==> config.mk <==
export PLATFORM = asap7
export DESIGN_NAME = shift_issue_stage_flat
export DESIGN_NICKNAME = d
export VERILOG_FILES = /design/src/rtl/shift_issue_stage_pkg.sv /design/src/rtl/shift_issue_stage_if.sv /design/src/rtl/shift_issue_stage_fifo.sv /design/src/rtl/shift_issue_stage.sv /design/src/flat_wrapper.sv
export SDC_FILE = /design/constraint.sdc
export NUM_CORES = 1
export LEC_CHECK = 0
export ABC_AREA = 1
export BUFFER_PORTS_ARGS = -buffer_cell BUFx2_ASAP7_75t_R
export CAP_MARGIN = 15
export CORE_MARGIN = 1
export CORE_UTILIZATION = 51
export CORNER = BC
export CTS_BUF_LIST = BUFx16f_ASAP7_75t_R
export CTS_CLUSTER_SIZE = 28
export DETAILED_ROUTE_END_ITERATION = 8
export PLACE_DENSITY = 0.76
export SLEW_MARGIN = 5
export SYNTH_ARGS = -nofsm -noshare
export SYNTH_HDL_FRONTEND = slang
export SYNTH_SLANG_ARGS = --single-unit
==> constraint.sdc <==
# times in ps, capacitances in fF
create_clock -name clk -period 260 [get_ports clk]
set_input_delay 52 -clock clk [delete_from_list [all_inputs] [get_ports clk]]
set_output_delay 52 -clock clk [all_outputs]
set_load 2 [all_outputs]
==> src/rtl/shift_issue_stage_pkg.sv <==
// Shared definitions for the shift issue stage: op codes, FIFO entry layout and a fill-mask helper.
package shift_issue_stage_pkg;

    typedef enum logic [2:0] {
        OP_SHLL  = 3'b000,
        OP_SHRL  = 3'b001,
        OP_SHRA  = 3'b010,
        OP_SHLLV = 3'b011,
        OP_SHRLV = 3'b100,
        OP_SHRAV = 3'b101
    } shift_op_e;

    // Entry layout, LSB first: ILL, RD, CARRY, FILL, SHAMT, DIR, I
    localparam int OFF_ILL   = 0;
    localparam int OFF_RD    = 1;
    localparam int OFF_CARRY = 6;
    localparam int OFF_FILL  = 7;
    localparam int OFF_SHAMT = 39;
    localparam int OFF_DIR   = 44;
    localparam int OFF_I     = 45;
    localparam int ENTRY_W   = 77;

    function automatic logic [31:0] sign_fill_mask(input logic [4:0] shamt);
        return ~(32'hFFFF_FFFF >> shamt);
    endfunction

endpackage

==> src/rtl/shift_issue_stage_if.sv <==
// Decode-side and shifter-side handshake bundle of the shift issue stage, plus the branch flush.
interface shift_issue_stage_if;

    logic        flush;
    logic        in_valid;
    logic        in_ready;
    logic [2:0]  in_op;
    logic [31:0] in_rs;
    logic [31:0] in_rt;
    logic [4:0]  in_imm;
    logic [4:0]  in_rd;
    logic        out_valid;
    logic        out_ready;
    logic [31:0] out_i;
    logic        out_dir;
    logic [4:0]  out_shamt;
    logic [31:0] out_fill;
    logic        out_carry;
    logic [4:0]  out_rd;
    logic        out_ill;

    modport slave (
        input  flush, in_valid, in_op, in_rs, in_rt, in_imm, in_rd, out_ready,
        output in_ready, out_valid, out_i, out_dir, out_shamt, out_fill, out_carry, out_rd, out_ill
    );

    modport master (
        output flush, in_valid, in_op, in_rs, in_rt, in_imm, in_rd, out_ready,
        input  in_ready, out_valid, out_i, out_dir, out_shamt, out_fill, out_carry, out_rd, out_ill
    );

endinterface

==> src/rtl/shift_issue_stage_fifo.sv <==
// Generic DEPTH x W FIFO with occupancy count and synchronous flush; DEPTH must be a power of two.
module shift_fifo #(
    parameter int DEPTH = 2,
    parameter int AW    = 1,
    parameter int W     = 77
) (
    input  logic         clk,
    input  logic         rst_n,
    input  logic         i_flush,
    input  logic         i_push,
    input  logic         i_pop,
    input  logic [W-1:0] i_wdata,
    output logic [W-1:0] o_rdata,
    output logic         o_full,
    output logic         o_empty
);

    logic [W-1:0]  r_mem [DEPTH];
    logic [AW-1:0] r_wptr;
    logic [AW-1:0] r_rptr;
    logic [AW:0]   r_count;
    logic          w_push;
    logic          w_pop;

    assign o_full  = (r_count == (AW+1)'(DEPTH));
    assign o_empty = (r_count == '0);
    assign w_push  = i_push && !o_full;
    assign w_pop   = i_pop && !o_empty;
    assign o_rdata = r_mem[r_rptr];

    // Pointers wrap naturally because DEPTH is a power of two.
    always_ff @(posedge clk or negedge rst_n) begin
        if (!rst_n) begin
            r_wptr  <= '0;
            r_rptr  <= '0;
            r_count <= '0;
        end else if (i_flush) begin
            r_wptr  <= '0;
            r_rptr  <= '0;
            r_count <= '0;
        end else begin
            if (w_push) r_wptr <= r_wptr + 1'b1;
            if (w_pop)  r_rptr <= r_rptr + 1'b1;
            case ({w_push, w_pop})
                2'b10:   r_count <= r_count + 1'b1;
                2'b01:   r_count <= r_count - 1'b1;
                default: r_count <= r_count;
            endcase
        end
    end

    always_ff @(posedge clk) begin
        if (w_push && !i_flush) r_mem[r_wptr] <= i_wdata;
    end

endmodule

==> src/rtl/shift_issue_stage.sv <==
// Issue stage ahead of the barrel shifter: decodes shift micro-ops at push time and buffers them.
module shift_issue_stage
    import shift_issue_stage_pkg::*;
#(
    parameter int DEPTH = 2,
    parameter int AW    = 1
) (
    input  logic               clk,
    input  logic               rst_n,
    shift_issue_stage_if.slave bus
);

    logic               w_push;
    logic               w_pop;
    logic               w_full;
    logic               w_empty;
    logic [ENTRY_W-1:0] w_wdata;
    logic [ENTRY_W-1:0] w_rdata;
    logic [ENTRY_W-1:0] w_head;
    logic               w_imm_op;
    logic               w_left;
    logic               w_sra;
    logic               w_ill;
    logic [4:0]         w_shamt;
    logic [4:0]         w_cidx;
    logic               w_carry;
    logic [31:0]        w_fill;
    logic               w_unused;

    assign w_unused = ^bus.in_rt[31:5];

    always_comb begin
        w_imm_op = 1'b0;
        w_left   = 1'b0;
        w_sra    = 1'b0;
        w_ill    = 1'b0;
        case (bus.in_op)
            OP_SHLL:  begin w_imm_op = 1'b1; w_left = 1'b1; end
            OP_SHRL:  w_imm_op = 1'b1;
            OP_SHRA:  begin w_imm_op = 1'b1; w_sra = 1'b1; end
            OP_SHLLV: w_left = 1'b1;
            OP_SHRLV: w_left = 1'b0;
            OP_SHRAV: w_sra = 1'b1;
            default:  w_ill = 1'b1;
        endcase
    end

    // Carry index: left shifts lose bit 32-SHAMT, right shifts lose bit SHAMT-1.
    always_comb begin
        w_shamt = w_ill ? 5'd0 : (w_imm_op ? bus.in_imm : bus.in_rt[4:0]);
        w_cidx  = w_left ? 5'(6'd32 - {1'b0, w_shamt}) : (w_shamt - 5'd1);
        w_carry = (w_shamt != 5'd0) && bus.in_rs[w_cidx];
        w_fill  = (w_sra && bus.in_rs[31]) ? sign_fill_mask(w_shamt) : 32'd0;
    end

    always_comb begin
        w_wdata                   = '0;
        w_wdata[OFF_I +: 32]      = bus.in_rs;
        w_wdata[OFF_DIR]          = w_left;
        w_wdata[OFF_SHAMT +: 5]   = w_shamt;
        w_wdata[OFF_FILL +: 32]   = w_fill;
        w_wdata[OFF_CARRY]        = w_carry;
        w_wdata[OFF_RD +: 5]      = bus.in_rd;
        w_wdata[OFF_ILL]          = w_ill;
    end

    assign bus.in_ready  = !w_full;
    assign bus.out_valid = !w_empty;
    assign w_push        = bus.in_valid && !w_full;
    assign w_pop         = !w_empty && bus.out_ready;

    shift_fifo #(
        .DEPTH (DEPTH),
        .AW    (AW),
        .W     (ENTRY_W)
    ) u_fifo (
        .clk     (clk),
        .rst_n   (rst_n),
        .i_flush (bus.flush),
        .i_push  (w_push),
        .i_pop   (w_pop),
        .i_wdata (w_wdata),
        .o_rdata (w_rdata),
        .o_full  (w_full),
        .o_empty (w_empty)
    );

    // Storage is not reset, so the head is forced to zero whenever nothing is buffered.
    assign w_head        = w_empty ? '0 : w_rdata;
    assign bus.out_i     = w_head[OFF_I +: 32];
    assign bus.out_dir   = w_head[OFF_DIR];
    assign bus.out_shamt = w_head[OFF_SHAMT +: 5];
    assign bus.out_fill  = w_head[OFF_FILL +: 32];
    assign bus.out_carry = w_head[OFF_CARRY];
    assign bus.out_rd    = w_head[OFF_RD +: 5];
    assign bus.out_ill   = w_head[OFF_ILL];

endmodule

==> src/flat_wrapper.sv <==
// flat-port wrapper written by rule: the top's interface ports become plain ports
module shift_issue_stage_flat import shift_issue_stage_pkg::*;
#(
    parameter int DEPTH = 2,
    parameter int AW    = 1
)
  (clk, rst_n, bus_flush, bus_in_valid, bus_in_op, bus_in_rs, bus_in_rt, bus_in_imm, bus_in_rd, bus_out_ready, bus_in_ready, bus_out_valid, bus_out_i, bus_out_dir, bus_out_shamt, bus_out_fill, bus_out_carry, bus_out_rd, bus_out_ill);
  shift_issue_stage_if bus_i ();
  input  logic clk;
  input  logic rst_n;
  input wire logic [$bits(bus_i.flush)-1:0] bus_flush;
  input wire logic [$bits(bus_i.in_valid)-1:0] bus_in_valid;
  input wire logic [$bits(bus_i.in_op)-1:0] bus_in_op;
  input wire logic [$bits(bus_i.in_rs)-1:0] bus_in_rs;
  input wire logic [$bits(bus_i.in_rt)-1:0] bus_in_rt;
  input wire logic [$bits(bus_i.in_imm)-1:0] bus_in_imm;
  input wire logic [$bits(bus_i.in_rd)-1:0] bus_in_rd;
  input wire logic [$bits(bus_i.out_ready)-1:0] bus_out_ready;
  output wire logic [$bits(bus_i.in_ready)-1:0] bus_in_ready;
  output wire logic [$bits(bus_i.out_valid)-1:0] bus_out_valid;
  output wire logic [$bits(bus_i.out_i)-1:0] bus_out_i;
  output wire logic [$bits(bus_i.out_dir)-1:0] bus_out_dir;
  output wire logic [$bits(bus_i.out_shamt)-1:0] bus_out_shamt;
  output wire logic [$bits(bus_i.out_fill)-1:0] bus_out_fill;
  output wire logic [$bits(bus_i.out_carry)-1:0] bus_out_carry;
  output wire logic [$bits(bus_i.out_rd)-1:0] bus_out_rd;
  output wire logic [$bits(bus_i.out_ill)-1:0] bus_out_ill;
  assign bus_i.flush = bus_flush;
  assign bus_i.in_valid = bus_in_valid;
  assign bus_i.in_op = bus_in_op;
  assign bus_i.in_rs = bus_in_rs;
  assign bus_i.in_rt = bus_in_rt;
  assign bus_i.in_imm = bus_in_imm;
  assign bus_i.in_rd = bus_in_rd;
  assign bus_i.out_ready = bus_out_ready;
  assign bus_in_ready = bus_i.in_ready;
  assign bus_out_valid = bus_i.out_valid;
  assign bus_out_i = bus_i.out_i;
  assign bus_out_dir = bus_i.out_dir;
  assign bus_out_shamt = bus_i.out_shamt;
  assign bus_out_fill = bus_i.out_fill;
  assign bus_out_carry = bus_i.out_carry;
  assign bus_out_rd = bus_i.out_rd;
  assign bus_out_ill = bus_i.out_ill;
  shift_issue_stage #(.DEPTH(DEPTH), .AW(AW)) u_core (.clk(clk), .rst_n(rst_n), .bus(bus_i));
endmodule
[Yosys cells after proc, flatten, opt, wreduce, memory -nomap -nowiden]
Memory sizes are Yosys's and may differ from the RTL's.
Index checks and enable logic that the tools add are counted.
Operators by class
  add/subtract/negate cells: 6
  div/mod/pow operators: 0
  mux-type cells: 19
  shift operators: 1
  multiply operators: 0
  bitwise gates (word level): 1
  equal/unequal tests: 8
  reduce and logical (&&, ||, !) cells: 20
  $lt $le $gt $ge: 1
Operators with widths (count)
  $mux 77: 1
  $mux 32: 1
  $not 32->32: 1
  $shr 32x5->32 const A: 1
  $mux 5: 3
  $mux 1: 11
  $logic_and 1x1->1: 7
  $eq 3x2->1 const B: 2
  $eq 3x3->1 const B: 2
  $lt 5x6->1 const B: 1
  $reduce_or 6->1: 1
  $bmux 1 s5: 1
  $reduce_bool 5->1: 1
  $sub 1x5->5 const A: 1
  $sub 5x1->5 const B: 1
  $eq 2x2->1 const B: 2
  $pmux 2 s2: 1
  $reduce_bool 2->1: 2
  $reduce_or 2->1: 2
  $eq 3x1->1 const B: 1
  $logic_not 1->1: 3
  $logic_not 3->1: 1
  $reduce_bool 3->1: 1
  $reduce_or 3->1: 1
  other kinds (6): 7
Storage, ports and cells
  memory bits (writable): 154
  input bits: 82
  output and inout port bits: 79
  bits in latches: 0
  flip-flop bits (word level): 4
  memories kept: 1
  ROM bits: 0
Memories
  u_core.u_fifo.r_mem: words 2, bits a word 77, read ports 1, clocked after memory_dff 0, write ports 1, line shift_issue_stage_fifo.sv:18  | logic [W-1:0] r_mem [DEPTH];

[Logic depth before layout (Yosys ltp)]
Gate-level depths: netlist of run 1.
  word-level depth: 10
  mapped depth: 16

[Cells and area by module]
Synthesis of run 1 repeated with hierarchy kept, for this count alone.
Second synthesis, totals
  cells, all modules: 1137
  area total of the unflattened synthesis: 131.089 µm²
By module, submodules not included
  shift_fifo: cells an instance 791, times used 1, area an instance 99.129 µm²
  shift_issue_stage: cells an instance 346, times used 1, area an instance 31.959 µm²

[Worst setup path after synthesis of run 1]
OpenSTA, ideal clock, no wires.
  kind: input to register
  from: input bus_in_op[1]
  to: memory u_core.u_fifo.r_mem[0][6]
  path buffers: 3
  slack: -15.5 ps
  arrival time: 260.3 ps
  stages on the path: 14
  setup time: 15.2 ps
  cells stage by stage: BUFx6f -> AOI21x1 -> BUFx6f -> AOI21x1 -> NAND2x2 -> INVx2 -> BUFx3 -> XOR2x1 -> XOR2x2 -> NAND3x1 -> AOI21x1 -> AOI21x1 -> NAND2x1 -> AOI21x1
On the way
  longest elaborated chain between the ends: 10
  elaborated cells between the ends (all ways): 20
  classes of those cells: add/sub: 2; eq/ne: 5; mux: 7; reduce/logical: 6
RTL lines
  from (decl): line flat_wrapper.sv:13  | input wire logic [$bits(bus_i.in_op)-1:0] bus_in_op;
  $eq 3x1->1 (tied with other cells): line shift_issue_stage.sv:37  | case (bus.in_op)
  $reduce_or 3->1 (no source line)
  $mux 1: line shift_issue_stage.sv:37
  $mux 5 (2 in a row): line shift_issue_stage.sv:50  | w_shamt = w_ill ? 5'd0 : (w_imm_op ? bus.in_imm : bus.in_rt[4:0]);
  $sub 5x1->5 / $sub 1x5->5 (equally long branches): line shift_issue_stage.sv:51  | w_cidx = w_left ? 5'(6'd32 - {1'b0, w_shamt}) : (w_shamt - 5'd1);
  $mux 5: line shift_issue_stage.sv:51
  $bmux 1 s5: line shift_issue_stage.sv:52  | w_carry = (w_shamt != 5'd0) && bus.in_rs[w_cidx];
  $mux 1 (implied by the code): line shift_issue_stage.sv:52
  $logic_and 1x1->1 (*): line shift_issue_stage.sv:52
  to (decl): line shift_issue_stage_fifo.sv:18
Every way passes the cells marked *; elsewhere a longest branch is shown, timed or not. The select of a mux whose other input is x is not followed.

[Final worst setup path of run 1]
  from: register u_core.u_fifo.r_rptr
  to: output bus_out_i[19]
On the way
  longest elaborated chain between the ends: 2
RTL lines
  from (decl): line shift_issue_stage_fifo.sv:20  | logic [AW-1:0] r_rptr;
  from (signal assigned): line shift_issue_stage_fifo.sv:43  | if (w_pop) r_rptr <= r_rptr + 1'b1;
  $mem_v2 2x77
  $mux 77: line shift_issue_stage.sv:89  | assign w_head = w_empty ? '0 : w_rdata;
  to (decl): line flat_wrapper.sv:21  | output wire logic [$bits(bus_i.out_i)-1:0] bus_out_i;
No other way between the ends.

==> results of run 1 <==
[placed cells by master (no fill, tap or decap), types with 13 or more instances in the layout]
cell | Yosys | routed
OA21x2 | 67 | 67
DFFHQNx1 | 152 | 152
BUFx2 | 59 | 133
BUFx3 | 1 | 62
AOI21x1 | 75 | 75
INVx1 | 98 | 98
AO21x1 | 189 | 188
NOR2x1 | 146 | 146
NAND2x1 | 36 | 34
BUFx16f | 0 | 23
BUFx6f | 3 | 16
AO32x1 | 13 | 13
[timing repair]
item / in CTS / in global routing
setup endpoints to repair: 70 / 75
gates resized for setup: 6 / 8
hold buffers: 1 / 0
cloned: 0 / 3
hold endpoints to repair: 4 / 0
setup buffers: 2 / 6
[layer usage]
| metal | part of all wire (%) | routed length (um) | global-route usage (%) | vias up |
|---|---|---|---|---|
| M3 | 46 | 1100 | 18.9 | 494 |
| M6 | 0 | 0 | 0 | 0 |
| M5 | 3.2 | 77 | 2.59 | 0 |
| M7 | 0 | 0 | 0 | - |
| M2 | 40 | 953 | 24.6 | 4440 |
| M4 | 11 | 267 | 3.07 | 88 |
| M1 | - | - | - | 3385 |
[registers in the layout (all words and copies together), names as in the netlist]
signal / count
u_core.u_fifo.r_rptr: 1
u_core.u_fifo.r_wptr: 1
u_core.u_fifo.r_mem: 152
u_core.u_fifo.r_count: 2
[critical path, stage by stage, from the launching register on]
cell	delay, ps
DFFASRHQNx1	42
BUFx6f	18
INVx3	10
BUFx6f	19
AOI21x1	17
BUFx2	20
[worst max-delay path by stage]
| stage | to | slack (ps) | cells after the start | startpoint |
|---|---|---|---|---|
| after floorplan | u_core.u_fifo.r_mem[0][6] | -13 | 15 | bus_in_op[2] |
| after global placement | u_core.u_fifo.r_mem[0][6] | -22 | 16 | bus_in_op[1] |
| after detailed placement | u_core.u_fifo.r_mem[0][6] | -23 | 16 | bus_in_op[1] |
| after CTS | bus_out_i[19] | 2 | 4 | u_core.u_fifo.r_rptr |
| after global routing | bus_out_i[19] | -1 | 5 | u_core.u_fifo.r_count[1] |
| final | bus_out_i[19] | 2 | 5 | u_core.u_fifo.r_rptr |
[per-stage QoR]
step / std cells / util [%] / setup slack (ps)
after floorplan: 927 / - / -12.8
after global placement: 1176 / 58.5 / -21.9
after detailed placement: 1176 / 58.5 / -23.2
after CTS: 1211 / 62.4 / 1.90
after global routing: 1220 / 62.8 / -0.964
final: 1220 / 62.8 / 2.33
[power by group]
| part | total [W] | internal (W) | switching [W] |
|---|---|---|---|
| combinational | 0.00188 | 0.000954 | 0.000925 |
| sequential | 0.00171 | 0.00149 | 0.000219 |
| clock | 0.00126 | 0.000823 | 0.000434 |
[area by class of cell]
cell class | instances | area share [%]
Multi-Input combinational cell | 601 | 42.5
Inverter | 102 | 3.28
Tap cell | 110 | 2.31
Timing Repair inverter | 1 | 0.0315
Timing Repair Buffer | 213 | 12.8
Clock buffer | 23 | 5.31
Sequential cell | 156 | 33.0
Clock inverter | 9 | 0.671
Tie cell | 5 | 0.157
[kinds of logic (layout without fill, tap and decap cells)]
logic type / Yosys count / after routing / synth area share (%)
compound gates: 374 / 374 / 32.9
simple gates: 219 / 219 / 17.5
buf+inv: 165 / 348 / 8.19
flops: 156 / 156 / 40.2
xor+xnor: 8 / 8 / 1.16
other cells: 2 / 5 / 0.0767
==> out/metrics.cfg, run 1 <==
[status]
status=finished, final reports clean

[power_and_ir_drop]
powerDensity_nw_per_um2=34900
power_w=0.00485
leakage_nw=87.0
ir_worst_vdd_mv=10.3

[logic_synthesis]
yosys.area.top_type=DFFHQNx1
synth_top_cell_area_share_pct=38.8
synth-warning-count=1
ys_ff_latch=156
ys_top_cells_by_count=AO21x1 (189), DFFHQNx1 (152), NOR2x1 (146)
synth_cell_type_count=31
synth_most_common_cell=AO21x1
syn_avg_cell_area_um2=0.124
synthCells=924
async_reset_ff_share_pct=2.56
synth_flop_cell=DFFHQNx1
ys_seq_area_share_pct=40.2
syn_area_um2=114
ys_top_cells_by_area=DFFHQNx1 (39%), AO21x1 (14%), NOR2x1 (11%)

[cells_and_area]
fillers=1189
seq_area_um2=45.8
stdcell_area_um2=139
diodes=0
drive_above_1_share_pct=31.7
nets=1179
multiInputGateArea_um2=59.1
synthToLayoutAreaGrowth_pct=21.8

[routing]
viasPerCell=6.89
drtIter0Drc=144
dr.pass1.iters=6
drcViolationCount=0
routedWlPerCell_um=1.96
ant_nets=0
wirelength_um=2400
vias=8407

[setup_path]
cp.required_ps=208
r2r_cells=8
cp.arrival_ps=206
crit_type=register to output pin
critPathMaxFanout=27
start_kind=register
timing.rr.start=u_core.u_fifo.r_count[0]
worstReg2RegEnd=u_core.u_fifo.r_mem[0][10]
critical_path.endpoint_type=output pin
rrSetupSlack_ps=28

[placement]
dpl_cell_area_um2=129
portBuffers=132
gp_congestion=0.552
hpwl_um=1660

[sta]
period_share_pct=99.1
setup_viol=0
post-route-min-period_ps=258
rsz0062_at_grt=true
finalMaxSlewViolations=0
fin_tns_setup_ps=0
fmax_ghz=3.88
worstMarginPinSlew_ps=98.3
slew_headroom_pct=69.3
holdWs_ps=7.07
fin_skew_ps=7.09
finalHoldViolCount=0

[global_routing]
grt_max_degree=77
grt_pass1_wl_um=3760
grt_pass1_vias=7826
overflow=0
grtUsageTotal_pct=10.0

[clocking]
cts.clk_slew.worst_paths_ps=11
cts_made_buffers=17
cts_buffer_depth=2
clkLatencyLatePin_ps=49
htree_num_levels=4
clockRootBuffer=BUFx16f
tritoncts=built
numClockSinks=156

[die]
dieArea_um2=288
initial_core_util_pct=51.6
die_w_um=17.0
die_h_um=17.0
row_count=55
coreArea_um2=221
io_pins=161

[hold_path]
min_path_type=input pin to asynchronous set/reset pin

[flow_run]
max_cap_violations=0

Power figures use the tool's default switching activity.
==> inputs of run 2 (changes only) <==
==> constraint.sdc (replaced) <==
# times in ps, capacitances in fF
create_clock -name clk -period 260 [get_ports clk]
set_input_delay 78 -clock clk [delete_from_list [all_inputs] [get_ports clk]]
set_output_delay 78 -clock clk [all_outputs]
set_load 2 [all_outputs]
==> out/metrics.cfg, run 2 (synthesis results as in run 1) <==
[flow_run]
max_cap_violations=0  ; unchanged

[sta]
rsz0062_at_grt=true
period_share_pct=106  ; +6.7 points
finalHoldViolCount=0  ; unchanged
worstMarginPinSlew_ps=78.4  ; -19.9 ps
fmax_ghz=3.64  ; -6.3%
finalMaxSlewViolations=0  ; unchanged
setup_slack_ps=-15.1  ; -17.4 ps
slew_headroom_pct=75.5  ; +6.2 points
fin_skew_ps=7.03  ; -0.0657 ps
post-route-min-period_ps=275  ; +17.4 ps
holdWs_ps=23.0  ; +16.0 ps
setup_viol=76  ; +76

[die]
initial_core_util_pct=51.6  ; unchanged
io_pins=161  ; unchanged
die_w_um=17.0  ; unchanged
coreArea_um2=221  ; unchanged
dieArea_um2=288  ; unchanged
row_count=55  ; unchanged
die_h_um=17.0  ; unchanged

[setup_path]
critPathMaxFanout=24  ; -11%
cp.arrival_ps=197  ; -9 ps
start_kind=register
r2r_cells=9  ; +1
crit_type=register to output pin
worstReg2RegEnd=u_core.u_fifo.r_mem[0][8]
cpMaxStageDelayCell=DFFASRHQNx1
timing.rr.start=u_core.u_fifo.r_count[0]
crit_start=u_core.u_fifo.r_count[1]
critical_path.endpoint_type=output pin
cp_cell_sequence=AND2x4, BUFx12f, AO21x1, AOI21x1, BUFx3
critPathMaxStageDelay_ps=44  ; +3 ps
rrSetupSlack_ps=14  ; -15 ps
cp.required_ps=182  ; -26 ps

[routing]
wirelength_um=2560  ; +6.7%
ant_nets=0  ; unchanged
dr_wl_m4_um=254  ; -4.9%
viasPerCell=6.97  ; +1.1%
wl_m3_um=1200  ; +9.0%
dr.pass1.iters=4  ; -2
m2_length_um=1030  ; +7.9%
vias=8743  ; +4.0%
routedWlPerCell_um=2.04  ; +3.7%
drcViolationCount=0  ; unchanged
drtIter0Drc=168  ; +17%

[power_and_ir_drop]
ir_worst_vdd_mv=11.5  ; +12%
powerDensity_nw_per_um2=34100  ; -2.1%
leakage_nw=97.4  ; +12%

[global_routing]
overflow=0  ; unchanged
grt_pass1_vias=8015  ; +2.4%
grt_pass1_wl_um=3910  ; +4.1%
grtUsageTotal_pct=10.6  ; +0.56 points
grt_max_degree=56  ; -27%

[placement]
portBuffers=132  ; unchanged
hpwl_um=1700  ; +2.3%
dpl_cell_area_um2=132  ; +2.1%
pre_cts_slack_ps=-44.1  ; -20.9 ps
gp_congestion=0.542  ; -1.8%

[clocking]
cts_buffer_depth=2  ; unchanged
numClockSinks=156  ; unchanged
cts.clk_slew.worst_paths_ps=10  ; about the same
ctsHoldBuffers=0  ; -1
clockRootBuffer=BUFx16f
cts_made_buffers=17  ; unchanged
htree_num_levels=4  ; unchanged
clkLatencyLatePin_ps=48  ; about the same
tritoncts=built

[cells_and_area]
synthToLayoutAreaGrowth_pct=28.3
layout_common_cells=AO21x1 (188), DFFHQNx1 (152), NOR2x1 (145), BUFx3 (145), INVx1 (95)
largest_reg_flops=152  ; unchanged
reg_top3=u_core.u_fifo.r_mem: 152 flops, u_core.u_fifo.r_count: 2 flops
nets=1215  ; +3.1%
multiInputGateArea_um2=59.5  ; +0.67%
postLayoutCoreUtil_pct=66.2  ; +3.3 points
regMostFlops=u_core.u_fifo.r_mem
mostFrequentLayoutCell=AO21x1
diodes=0  ; unchanged
fillers=1082  ; -9.0%
stdcell_area_um2=146  ; +5.3%
seq_area_um2=45.8  ; unchanged
drive_above_1_share_pct=34.3  ; +2.6 points

[hold_path]
min_path_type=input pin to asynchronous set/reset pin

[status]
violations=negative setup slack
status=complete, but fails checks

-- run 2: cell count changes in the layout (fill, tap and decap cells not counted), moves of 2 or more --
cell | previous run | this run
BUFx3 | 62 | 145
BUFx2 | 133 | 56
BUFx6f | 16 | 31
BUFx12f | 0 | 10
BUFx4f | 0 | 3
INVx1 | 98 | 95
INVx2 | 8 | 11
AND2x2 | 11 | 9
AND2x4 | 1 | 3
BUFx24 | 0 | 2
INVx5 | 1 | 3
NAND2x1 | 34 | 32
NAND2x2 | 7 | 9
-- run 2: power breakdown --
group	switching (W)	total (W)	leakage [nW]	internal (W)
sequential	0.000222	0.00172	24.5	0.00149
clock	0.000415	0.00110	6.75	0.000686
combinational	0.000997	0.00218	66.2	0.00118
-- run 2: critical path, delay by kind of cell, from the launching register on --
| family | cells | cell delay (ps) |
|---|---|---|
| and+or+nand+nor | 1 | 24 |
| DFF | 1 | 44 |
| buffers and inverters | 2 | 30 |
| AOI/OAI and AO/OA | 2 | 35 |
-- run 2: final cells by class --
type	instances	share of cell area, %
Inverter	102	3.19
Tie cell	5	0.149
Sequential cell	156	31.3
Tap cell	110	2.19
Clock inverter	12	0.578
Timing Repair Buffer	250	17.8
Clock buffer	19	4.16
Multi-Input combinational cell	601	40.6
-- run 2: what timing repair did --
action / CTS / global route
gates cloned: 6 / 4
setup endpoints to repair: 76 / 78
gates resized for setup: 83 / 42
setup buffers: 3 / 21
pin swaps: 16 / 37
-- run 2: routing by layer --
layer  track usage (%)  vias to the layer above
M3                20.2                      470
M5                2.51                        2
M4                2.89                       88
M1                   -                     3456
M2                26.4                     4727
M6                   0                        0
M7                   0                        -
-- run 2: through the flow --
step / std cells / TNS, ps / total power, W
global route: 1255 / -1159 / 0.00513
global placement: 1190 / -922 / 0.00362
floorplan: 927 / -153 / 0.00320
finish: 1255 / -760 / 0.00500
detailed placement: 1190 / -977 / 0.00364
CTS: 1230 / -217 / 0.00490
-- run 2: worst max path at each step --
stage	endpoint	slack, ps
3_5_place_dp	u_core.u_fifo.r_mem[0][6]	-44
5_1_grt	bus_out_i[2]	-19
2_1_floorplan	u_core.u_fifo.r_mem[0][6]	-39
3_3_place_gp	u_core.u_fifo.r_mem[1][6]	-42
4_1_cts	bus_out_i[2]	-6
6_report	bus_out_i[2]	-15
==> inputs of run 3 (changes only) <==
--- a/config.mk
+++ b/config.mk
@@ -9,12 +9,13 @@
 export BUFFER_PORTS_ARGS = -buffer_cell BUFx2_ASAP7_75t_R
 export CAP_MARGIN = 15
 export CORE_MARGIN = 1
-export CORE_UTILIZATION = 51
+export CORE_UTILIZATION = 55
 export CORNER = BC
 export CTS_BUF_LIST = BUFx16f_ASAP7_75t_R
 export CTS_CLUSTER_SIZE = 28
 export DETAILED_ROUTE_END_ITERATION = 8
-export PLACE_DENSITY = 0.76
+export PLACE_DENSITY = 0.78
+export SETUP_SLACK_MARGIN = 2.0
 export SLEW_MARGIN = 5
 export SYNTH_ARGS = -nofsm -noshare
 export SYNTH_HDL_FRONTEND = slang
==> constraint.sdc (replaced) <==
# times in ps, capacitances in fF
create_clock -name clk -period 313 [get_ports clk]
set_input_delay 93.9 -clock clk [delete_from_list [all_inputs] [get_ports clk]]
set_output_delay 93.9 -clock clk [all_outputs]
set_load 2 [all_outputs]
==> out/metrics.cfg, run 3 (synthesis results as in run 1) <==
[sta]
fmax_ghz=3.17
slew_headroom_pct=67.2  ; -8.2 points
finalMaxSlewViolations=0  ; unchanged
finalHoldViolCount=0  ; unchanged
post-route-min-period_ps=315
fin_skew_ps=5.98  ; -1.05 ps
setup_viol=10  ; -87%
setup_slack_ps=-1.98  ; +13.1 ps
worstMarginPinSlew_ps=105  ; +26.4 ps
rsz0062_at_grt=false
period_share_pct=101

[cells_and_area]
regMostFlops=u_core.u_fifo.r_mem
postLayoutCoreUtil_pct=66.4  ; +0.20 points
reg_top3=u_core.u_fifo.r_mem: 152 flops, u_core.u_fifo.r_count: 2 flops
nets=1165  ; -4.1%
largest_reg_flops=152  ; unchanged
layout_common_cells=AO21x1 (189), DFFHQNx1 (152), NOR2x1 (146)
drive_above_1_share_pct=30.7  ; -3.7 points
synthToLayoutAreaGrowth_pct=19.5
diodes=0  ; unchanged
mostFrequentLayoutCell=AO21x1

[setup_path]
start_kind=register
cpMaxStageDelayCell=DFFASRHQNx1
cp.arrival_ps=221  ; +24 ps
critical_path_buf_inv_count=2  ; unchanged
cp_cell_sequence=AND2x2, BUFx5, AO21x1, AOI21x1, BUFx2
cpLargestDelayFamily=flip-flops
critPathMaxStageDelay_ps=42  ; -2 ps
rrSetupSlack_ps=70  ; +56 ps
critical_path.endpoint_type=output pin
cp.required_ps=219  ; +37 ps
critPathMaxFanout=47  ; +96%
crit_type=register to output pin

[routing]
dr.pass1.iters=4  ; unchanged
vias=8436  ; -3.5%
routedWlPerCell_um=1.94  ; -4.5%
drcViolationCount=0  ; unchanged
drtIter0Drc=220  ; +31%
ant_nets=0  ; unchanged
wirelength_um=2340  ; -8.6%
viasPerCell=7.02  ; +0.74%

[clocking]
cts_made_buffers=17  ; unchanged
numClockSinks=156  ; unchanged
ctsHoldBuffers=0  ; unchanged
cts.clk_slew.worst_paths_ps=10  ; about the same
tritoncts=built
htree_num_levels=4  ; unchanged
clockRootBuffer=BUFx16f
clkLatencyLatePin_ps=48  ; about the same
cts_buffer_depth=2  ; unchanged

[power_and_ir_drop]
p_comb_share_pct=39.9  ; -3.7 points
ir_worst_vdd_mv=7.88  ; -31%
pwr-share-clk_pct=22.9  ; +0.9 points
swShare_pct=33.9  ; +1.2 points
powerDensity_nw_per_um2=28100  ; -18%
leakage_nw=84.1  ; -14%
seq_power_share_pct=37.2  ; +2.9 points
power_w=0.00383  ; -23%
internal_power_w=0.00253  ; -25%
netSwitchingPower_w=0.00130  ; -21%

[global_routing]
overflow=0  ; unchanged
grt_max_degree=48  ; -14%
grt_pass1_wl_um=3740  ; -4.4%
grt_pass1_vias=7739  ; -3.4%
grtUsageTotal_pct=10.8  ; +0.20 points

[die]
coreArea_um2=206  ; -7.1%
die_h_um=16.4  ; -3.3%
row_count=53  ; -3.6%
initial_core_util_pct=55.5  ; +4.0 points
dieArea_um2=269  ; -6.4%
die_w_um=16.4  ; -3.3%
io_pins=161  ; unchanged

[placement]
portBuffers=132  ; unchanged
hpwl_um=1650  ; -2.8%
gp_congestion=0.559  ; +3.0%
pre_cts_slack_ps=-5.72  ; +38.3 ps

[hold_path]
min_path_type=register to register

[status]
violations=negative setup slack
status=complete, but fails checks

[flow_run]
max_cap_violations=0  ; unchanged

## run 3: changes by cell type in the layout (fill, tap and decap cells not counted), moves of 2 or more
cell / before / now
BUFx2: 56 / 132
BUFx12f: 10 / 0
BUFx24: 2 / 0
BUFx3: 145 / 50
INVx1: 95 / 99
AND2x2: 9 / 11
BUFx6f: 31 / 17
INVx2: 11 / 7
AND2x4: 3 / 1
BUFx16f: 22 / 17
NAND2x1: 32 / 34
NAND2x2: 9 / 7
BUFx4f: 3 / 0
## run 3: layer usage
layer	part of all wire, %	up-vias	wire length (um)	GRT usage [%]
M7	0	-	0	0
M3	46	461	1080	20.2
M2	40	4532	934	26.9
M5	2.9	0	67	2.42
M4	11	86	253	3.54
M1	-	3357	-	-
M6	0	0	0	0
## run 3: path summary, 6_finish.rpt
kind,from,endpoint,cells past startpoint
max in group asynchronous,rst_n,u_core.u_fifo.r_rptr,1
worst min register to register,u_core.u_fifo.r_mem[1][42],u_core.u_fifo.r_mem[1][42],1
worst max-delay path,u_core.u_fifo.r_count[1],bus_out_i[6],5
min in group asynchronous,rst_n,u_core.u_fifo.r_wptr,1
worst min-delay path,u_core.u_fifo.r_mem[1][42],u_core.u_fifo.r_mem[1][42],1
worst max register to register,u_core.u_fifo.r_count[0],u_core.u_fifo.r_mem[0][64],9
## run 3: power groups by stage
stage          Sequential, W  Clock, W  Combinational [W]
5_1_grt              0.00144  0.000908            0.00160
6_report             0.00142  0.000878            0.00153
3_3_place_gp         0.00144         0            0.00151
4_1_cts              0.00143  0.000882            0.00152
3_5_place_dp         0.00145         0            0.00152
2_1_floorplan        0.00143         0            0.00122
## run 3: cell type report
type | count | area, um^2
inverters | 102 | 4.53
tie cells | 5 | 0.219
fillers | 1130 | 69.1
well taps | 106 | 3.09
clock buffers | 17 | 5.45
multi-input cells | 601 | 59.0
repair buffers | 200 | 16.6
flip-flops and latches | 156 | 45.8
clock inverters | 15 | 1.63
## run 3: what timing repair did
item                       in CTS  in global routing
gates resized for setup         3                  0
setup endpoints to repair      47                 47
setup buffers                   0                  2
## run 3: metrics by stage
| stage | cells | TNS [ps] | instance area, um^2 | hold WS (ps) |
|---|---|---|---|---|
| 2_1_floorplan | 927 | -3.40 | 115 | 37.1 |
| 3_3_place_gp | 1168 | -11.9 | 129 | 37.8 |
| 3_5_place_dp | 1168 | -20.8 | 129 | 37.9 |
| 4_1_cts | 1200 | 0 | 136 | 37.5 |
| 5_1_grt | 1202 | 0 | 136 | 34.8 |
| 6_report | 1202 | -7.17 | 136 | 38.6 |
